### src/rtl/pc_pkg.sv
// Shared types and constants for the fetch-stage program-counter generator.
package pc_pkg;

    typedef enum logic [2:0] {
        PC_SEQ,
        PC_HOLD,
        PC_REDIRECT,
        PC_TRAP,
        PC_RET
    } pc_sel_e;

    localparam int INSTR_BYTES = 4;

endpackage

### src/rtl/pc_gen_ras.sv
// Circular return-address stack: push/pop take effect on the clock edge, top/empty are combinational.
// A push when full overwrites the oldest entry; push+pop replaces the top in place.
module ras
    import pc_pkg::*;
#(
    parameter int XLEN      = 32,
    parameter int RAS_DEPTH = 4
) (
    input  logic            clk,
    input  logic            reset,
    input  logic            clear,
    input  logic            push,
    input  logic            pop,
    input  logic [XLEN-1:0] push_data,
    output logic [XLEN-1:0] top,
    output logic            empty
);

    localparam int PW = $clog2(RAS_DEPTH);
    localparam int CW = PW + 1;

    logic [XLEN-1:0] mem [RAS_DEPTH];
    logic [PW-1:0]   ptr;
    logic [CW-1:0]   count;
    logic            do_pop;
    logic [PW-1:0]   wr_idx;

    assign empty  = (count == '0);
    assign do_pop = pop && !empty;
    assign top    = mem[ptr];
    // A simultaneous pop frees the top slot, so the push lands there instead of above it.
    assign wr_idx = do_pop ? ptr : ptr + PW'(1);

    always_ff @(posedge clk or posedge reset) begin
        if (reset) begin
            ptr   <= '0;
            count <= '0;
        end else if (clear) begin
            count <= '0;
        end else if (push && !do_pop) begin
            ptr <= ptr + PW'(1);
            if (count != CW'(RAS_DEPTH))
                count <= count + CW'(1);
        end else if (do_pop && !push) begin
            ptr   <= ptr - PW'(1);
            count <= count - CW'(1);
        end
    end

    always_ff @(posedge clk) begin
        if (!reset && !clear && push)
            mem[wr_idx] <= push_data;
    end

endmodule

### src/rtl/pc_gen.sv
// Fetch PC register with trap/redirect/stall/return-prediction/sequential select and a return-address stack.
// One-cycle latency from inputs to pc; stall holds pc and suppresses call/return side effects.
module pc_gen
    import pc_pkg::*;
#(
    parameter int              XLEN         = 32,
    parameter logic [XLEN-1:0] RESET_VECTOR = '0,
    parameter int              RAS_DEPTH    = 4
) (
    input  logic            clk,
    input  logic            reset,
    input  logic            stall,
    input  logic            redirect_valid,
    input  logic [XLEN-1:0] redirect_target,
    input  logic            trap_valid,
    input  logic [XLEN-1:0] trap_vector,
    input  logic            call_valid,
    input  logic            ret_valid,
    output logic [XLEN-1:0] pc,
    output logic [XLEN-1:0] pc_plus4,
    output logic            pc_valid,
    output logic            misalign_err,
    output logic            ras_empty
);

    pc_sel_e         sel;
    logic [XLEN-1:0] pc_next;
    logic [XLEN-1:0] ras_top;
    logic            misalign;
    logic            ras_push;
    logic            ras_pop;
    logic            ras_clear;

    assign pc_plus4 = pc + XLEN'(INSTR_BYTES);

    always_comb begin
        sel       = PC_SEQ;
        misalign  = 1'b0;
        ras_push  = 1'b0;
        ras_pop   = 1'b0;
        ras_clear = 1'b0;
        // The first edge after reset only validates the reset vector.
        if (!pc_valid) begin
            sel = PC_HOLD;
        end else if (trap_valid) begin
            sel       = PC_TRAP;
            ras_clear = 1'b1;
        end else if (redirect_valid) begin
            if (redirect_target[1:0] == 2'b00) begin
                sel = PC_REDIRECT;
            end else begin
                sel      = PC_HOLD;
                misalign = 1'b1;
            end
        end else if (stall) begin
            sel = PC_HOLD;
        end else begin
            ras_push = call_valid;
            ras_pop  = ret_valid && !ras_empty;
            sel      = ras_pop ? PC_RET : PC_SEQ;
        end
    end

    always_comb begin
        pc_next = pc_plus4;
        case (sel)
            PC_SEQ:      pc_next = pc_plus4;
            PC_HOLD:     pc_next = pc;
            PC_REDIRECT: pc_next = redirect_target;
            PC_TRAP:     pc_next = trap_vector;
            PC_RET:      pc_next = ras_top;
            default:     pc_next = pc_plus4;
        endcase
    end

    always_ff @(posedge clk or posedge reset) begin
        if (reset) begin
            pc           <= RESET_VECTOR;
            pc_valid     <= 1'b0;
            misalign_err <= 1'b0;
        end else begin
            pc           <= pc_next;
            pc_valid     <= 1'b1;
            misalign_err <= misalign;
        end
    end

    ras #(
        .XLEN      (XLEN),
        .RAS_DEPTH (RAS_DEPTH)
    ) u_ras (
        .clk       (clk),
        .reset     (reset),
        .clear     (ras_clear),
        .push      (ras_push),
        .pop       (ras_pop),
        .push_data (pc_plus4),
        .top       (ras_top),
        .empty     (ras_empty)
    );

endmodule
### config.mk
export PLATFORM = asap7
export DESIGN_NAME = pc_gen
export DESIGN_NICKNAME = d
export VERILOG_FILES = /design/src/rtl/pc_pkg.sv /design/src/rtl/pc_gen_ras.sv /design/src/rtl/pc_gen.sv
export SDC_FILE = /design/constraint.sdc
export NUM_CORES = 1
export LEC_CHECK = 0
export BUFFER_PORTS_ARGS = -buffer_cell BUFx4_ASAP7_75t_R
export CAP_MARGIN = 20
export CORE_ASPECT_RATIO = 0.8
export CORE_MARGIN = 0.75
export CORE_UTILIZATION = 50
export CORNER = TC
export DETAILED_ROUTE_END_ITERATION = 12
export PLACE_DENSITY = 0.74
export SETUP_SLACK_MARGIN = 10.0
export SYNTH_ARGS = -nofsm -noshare
export SYNTH_HDL_FRONTEND = slang
export SYNTH_SLANG_ARGS = --single-unit
export TNS_END_PERCENT = 1
### constraint.sdc
# times in ps, capacitances in fF
create_clock -name clk -period 355 [get_ports clk]
set_clock_uncertainty 5 [all_clocks]
set_input_delay 17.75 -clock clk [delete_from_list [all_inputs] [get_ports clk]]
set_output_delay 17.75 -clock clk [all_outputs]
set_load 2 [all_outputs]
Yosys cells after proc, flatten, opt, wreduce, memory -nomap -nowiden

Memory sizes are Yosys's and may differ from the RTL's.
Index checks and enable logic that the tools add are counted.

Bitwise gates (word level): 1
Eq/ne operators: 6
Add/subtract/negate cells: 5
Reduce and logical (&&, ||, !) cells: 17
Muxes and demuxes: 30

Operator list:

| cell                                                  | number |
|---|---|
| one-hot mux 32 bit (4 select lines)                   | 1 |
| adder 32 x 3 -> 32 bit, second input constant         | 1 |
| two-way mux 3 bit                                     | 9 |
| two-way mux 1 bit                                     | 16 |
| two-way mux 2 bit                                     | 4 |
| equality test 3 x 2 -> 1 bit, second input constant   | 2 |
| logical AND 1 bit                                     | 6 |
| zero test 1 bit                                       | 5 |
| AND reduction 2 bit                                   | 2 |
| adder 3 x 1 -> 3 bit, second input constant           | 1 |
| equality test 3 x 1 -> 1 bit, second input constant   | 1 |
| equality test 3 bit, second input constant            | 1 |
| zero test 3 bit                                       | 1 |
| inequality test 3 x 2 -> 1 bit, second input constant | 1 |
| inequality test 3 bit, second input constant          | 1 |
| nonzero test 3 bit                                    | 1 |
| subtractor 3 x 1 -> 3 bit, second input constant      | 1 |
| adder 2 x 1 -> 2 bit, second input constant           | 1 |
| zero test 2 bit                                       | 1 |
| nonzero test 2 bit                                    | 1 |
| subtractor 2 x 1 -> 2 bit, second input constant      | 1 |
| NOT 1 bit                                             | 1 |

Logic and storage cells: 65
Output and inout port bits: 67
Memory bits (writable): 128
Memories kept: 1
Bits of input ports: 71
Register bits after elaboration: 39

Memories:

| memory    | words | width | read ports | clocked after Yosys merged registers in | write ports | RTL line         | text |
|---|---|---|---|---|---|---|---|
| u_ras.mem | 4     | 32    | 1          | 0                                       | 1           | pc_gen_ras.sv:22 | `logic [XLEN-1:0] mem [RAS_DEPTH];` |

Logic depth before layout (Yosys ltp)

Depth after elaboration: 12
Mapped depth: 9

Modules after synthesis

A second synthesis with hierarchy kept.

Cells, all modules: 1024
Area total of the unflattened synthesis: 133.188 um^2

By module, submodules not included:

| module | area each (um^2) | times used | cells an instance | sequential area each (um^2) |
|---|---|---|---|---|
| ras    | 92.656           | 1          | 722               | 39.220 |
| pc_gen | 40.532           | 1          | 302               | 12.889 |

Worst setup path after synthesis

Ideal clock, no wire load.

Path type: input-to-reg
From: input port reset
To: memory u_ras.mem[2][10]
Data arrival time: 333.8 ps
Stages: 6
Buffers on the path: 1
Library setup time: 18.0 ps
Setup slack: -1.8 ps
Cell sequence: INVx1 -> AND4x1 -> OAI21x1 -> BUFx2 -> NAND2x1 -> OA21x2

Cells in the longest elaborated chain, start to end: 5

Ends and longest elaborated chain:

| element                                 | RTL line         | text |
|---|---|---|
| start: declaration                      | pc_gen.sv:11     | `input logic reset,` |
| zero test 1 bit (no line)               | -                |  |
| logical AND 1 bit (2 in series)         | pc_gen_ras.sv:51 | `if (!reset && !clear && push)` |
| two-way mux 1 bit                       | pc_gen_ras.sv:51 |  |
| two-way mux 1 bit (implied by the code) | pc_gen_ras.sv:52 | `mem[wr_idx] <= push_data;` |
| end: declaration                        | pc_gen_ras.sv:22 |  |

No other way between the ends.

Worst setup path after layout

From: register pc[16]
To: output port pc_plus4[31]

Cells in the longest elaborated chain, start to end: 1

Ends and longest elaborated chain:

| element                  | RTL line     | text |
|---|---|---|
| start: declaration       | pc_gen.sv:19 | `output logic [XLEN-1:0] pc,` |
| start signal: assignment | pc_gen.sv:82 | `pc <= pc_next;` |
| adder 32 x 3 -> 32 bit   | pc_gen.sv:34 | `assign pc_plus4 = pc + XLEN'(INSTR_BYTES);` |
| end: declaration         | pc_gen.sv:20 | `output logic [XLEN-1:0] pc_plus4,` |

No other way between the ends.

==> key figures <==
Clock tree
  • Clk root buf: BUFx4
  • CTS Buf Count: 17
  • Worst skew pair latency: 87 ps
  • TritonCTS clock tree: done
  • # H-tree levels: 4
  • Worst-path clk slew: 19 ps
  • Longest Clk Path Bufs: 2
  • # clock sinks: 167

GRT
  • Largest net degree at the start of global routing: 78
  • Vias in the first global route: 9459
  • Global Route Usage Sum: 0.121
  • First-pass GRT wire length: 4760 um
  • Total congestion overflow: 0

STA
  • Tmin final: 415 ps
  • Achievable Freq: 2410 MHz
  • Slew HR: 0.591
  • TNS Setup: -951 ps
  • Final Setup Violations: 23
  • Slew @ Worst Pin: 131 ps
  • RSZ-0062 raised after global routing: true
  • Final number of hold-violating endpoints: 0
  • Slew Viols, Final: 0
  • Fin crit share: 1.17
  • Final worst slack: -60.2 ps

Layout
  • Final net count: 1318
  • Finished Core Util: 0.630
  • Share of cells above drive strength 1: 0.486
  • Layout filler cell count: 1316
  • N_diodes: 0
  • P&R area growth vs syn: 24.6%
  • Final instance area: 162 um2

Hold path
  • Hold Path Origin: trap_vector[20]
  • Min-Delay Path Class: primary input to flip-flop

Route
  • Detail Route Antenna Nets: 0
  • Wire length per cell: 2.26 um
  • Drt pass-1 iters: 4
  • Vias: 10386
  • Drt total wl: 3090 um
  • Initial DRC Count: 255
  • Drt drc: 0
  • Vias per cell: 7.61

Placement
  • Post-DP Area: 148 um2
  • DP HPWL: 2020 um
  • Pre-CTS WS: 13.6 ps
  • Final GP Congestion: 0.571
  • Buffers added on ports: 137

Logic synthesis
  • Mean area per synthesized cell: 0.133 um2
  • Mapped Cells: 980
  • Distinct cells, synth: 38
  • Commonest cells post-synth: NAND2x1, DFFHQNx1, OA21x2
  • Post-synthesis sequential area ratio: 0.400
  • Netlist Area Pre-Place: 130 um2
  • Asr flop ratio synth: 0.234
  • Yosys warns: 1
  • Post-synth top flop: DFFHQNx1
  • Synth area leaders: DFFHQNx1, DFFASRHQNx1, NAND2x1, OA21x2, AO21x1
  • Area leader, netlist: DFFHQNx1
  • Synth Register Bits: 167
  • Leading cell type by number of instances after synthesis: NAND2x1
  • Post-synth top area share: 0.287

Die
  • Die Area: 311 um2
  • Chip width: 19.5 um
  • Core area: 257 um2
  • Row Count: 53
  • Initial core utilization: 0.506
  • Boundary Pins: 138
  • Die height: 15.9 um

Worst setup path
  • Worst Path Max Fanout: 6
  • CP startpoint kind: flip-flop
  • CP top delay family: simple AND/OR/NAND/NOR gates
  • Flop-to-flop setup slack: 16 ps
  • Worst path cell trace: OR5x1 -> OR3x1 -> OR4x2 -> OR2x2 -> AND2x4 -> BUFx6f
  • Slowest stage delay, CP: 68 ps
  • Setup crit end kind: output pin
  • CP Buf/Inv Count: 1
  • CP required: 332 ps
  • Worst path arrival time: 392 ps
  • Reg-to-reg startpoint: u_ras.ptr[0]
  • Crit Path Class: flip-flop to output pin
  • Critical Path Start: pc[16]
  • Slowest stage cell on the critical path: OR5x1

Outcome
  • Violated checks: negative setup slack
  • Outcome: finished, violations left

Pwr
  • Final Total Pwr: 0.00246 W
  • Worst vdd ir: 0.00432 V
  • Leakage Power: 150 nW
  • Total power density per cell area: 15200 nW/um2

Run
  • Max-cap violations: 0
==> layout make-up <==
class	instances	area (um2)	share of cell area
multi-input combinational	653	69.0	0.426
timing repair buffer	284	26.5	0.163
tap	106	3.09	0.0191
clock buffer	26	5.53	0.0341
inverter	83	3.67	0.0227
clock inverter	6	0.539	0.00333
sequential	167	52.1	0.321
tie	40	1.75	0.0108
==> worst paths after layout <==
check                             endpoint  cells past startpoint
max reg2reg                         pc[23]                      8
min                                 pc[20]                      4
max                           pc_plus4[31]                      6
max in group asynchronous           pc[21]                      5
min reg2reg                u_ras.mem[1][1]                      2
min in group asynchronous     u_ras.ptr[1]                      5
==> metrics by stage <==
step | hold WS [ps] | cells
floorplan | 29.2 | 1019
global placement | 55.9 | 1233
detailed placement | 55.4 | 1233
CTS | 0.0484 | 1351
global route | 0.310 | 1365
finish | 4.59 | 1365
==> report_power, final <==
part	internal (W)	total [W]	leakage [nW]	switching, W
Combinational	0.000579	0.00106	106	0.000485
Sequential	0.000761	0.000842	34.8	0.0000807
Clock	0.000333	0.000555	8.94	0.000222
==> metal layers <==
metal | vias to the layer above | GRT usage | wire (um)
M2 | 5631 | 0.281 | 1180
M1 | 3889 | - | -
M4 | 120 | 0.0332 | 338
M5 | 0 | 0.0283 | 89
M7 | - | 0 | 0
M3 | 746 | 0.244 | 1480
M6 | 0 | 0 | 0
==> worst reg2reg max path, stage by stage, from the launching register on <==
cell,delay (ps)
DFFASRHQNx1,73
BUFx12,47
NAND2x1,39
OA211x2,37
AO21x1,23
AO222x2,39
BUFx2,20
AO221x1,30
BUFx2,20
==> sequential cells by signal (all words and copies together), names as in the netlist <==
register	flops
pc	32
pc_valid	1
u_ras.mem	128
misalign_err	1
u_ras.count	3
u_ras.ptr	2
==> cells by family after synthesis <==
family,synth area share
buffers and inverters,0.0720
XOR/XNOR,0.0322
adder cells (fa/ha/maj),0.00157
AND/OR/NAND/NOR,0.200
other,0.000336
AO/OA/AOI/OAI,0.294
flip-flops,0.400
==> repair_timing <==
action	CTS	global route
hold endpoints to repair	71	10
setup buffers	4	3
endpoints found under the setup margin	24	30
hold buffers	81	10
resized for setup	15	15
pin swaps	6	12
gates cloned	1	1
==> layout by cell type, fill, tap and decap left out, types with 32 or more instances in the layout <==
cell / instances
OA21x2: 112
TIEHIx1: 40
OAI21x1: 32
NAND2x1: 139
OA211x2: 45
BUFx3: 45
DFFHQNx1: 128
OR2x2: 36
BUFx2: 93
BUFx4: 131
INVx1: 80
DFFASRHQNx1: 39
AND2x2: 38
AO21x1: 69
Note: power is estimated with default switching activity, not from simulation.
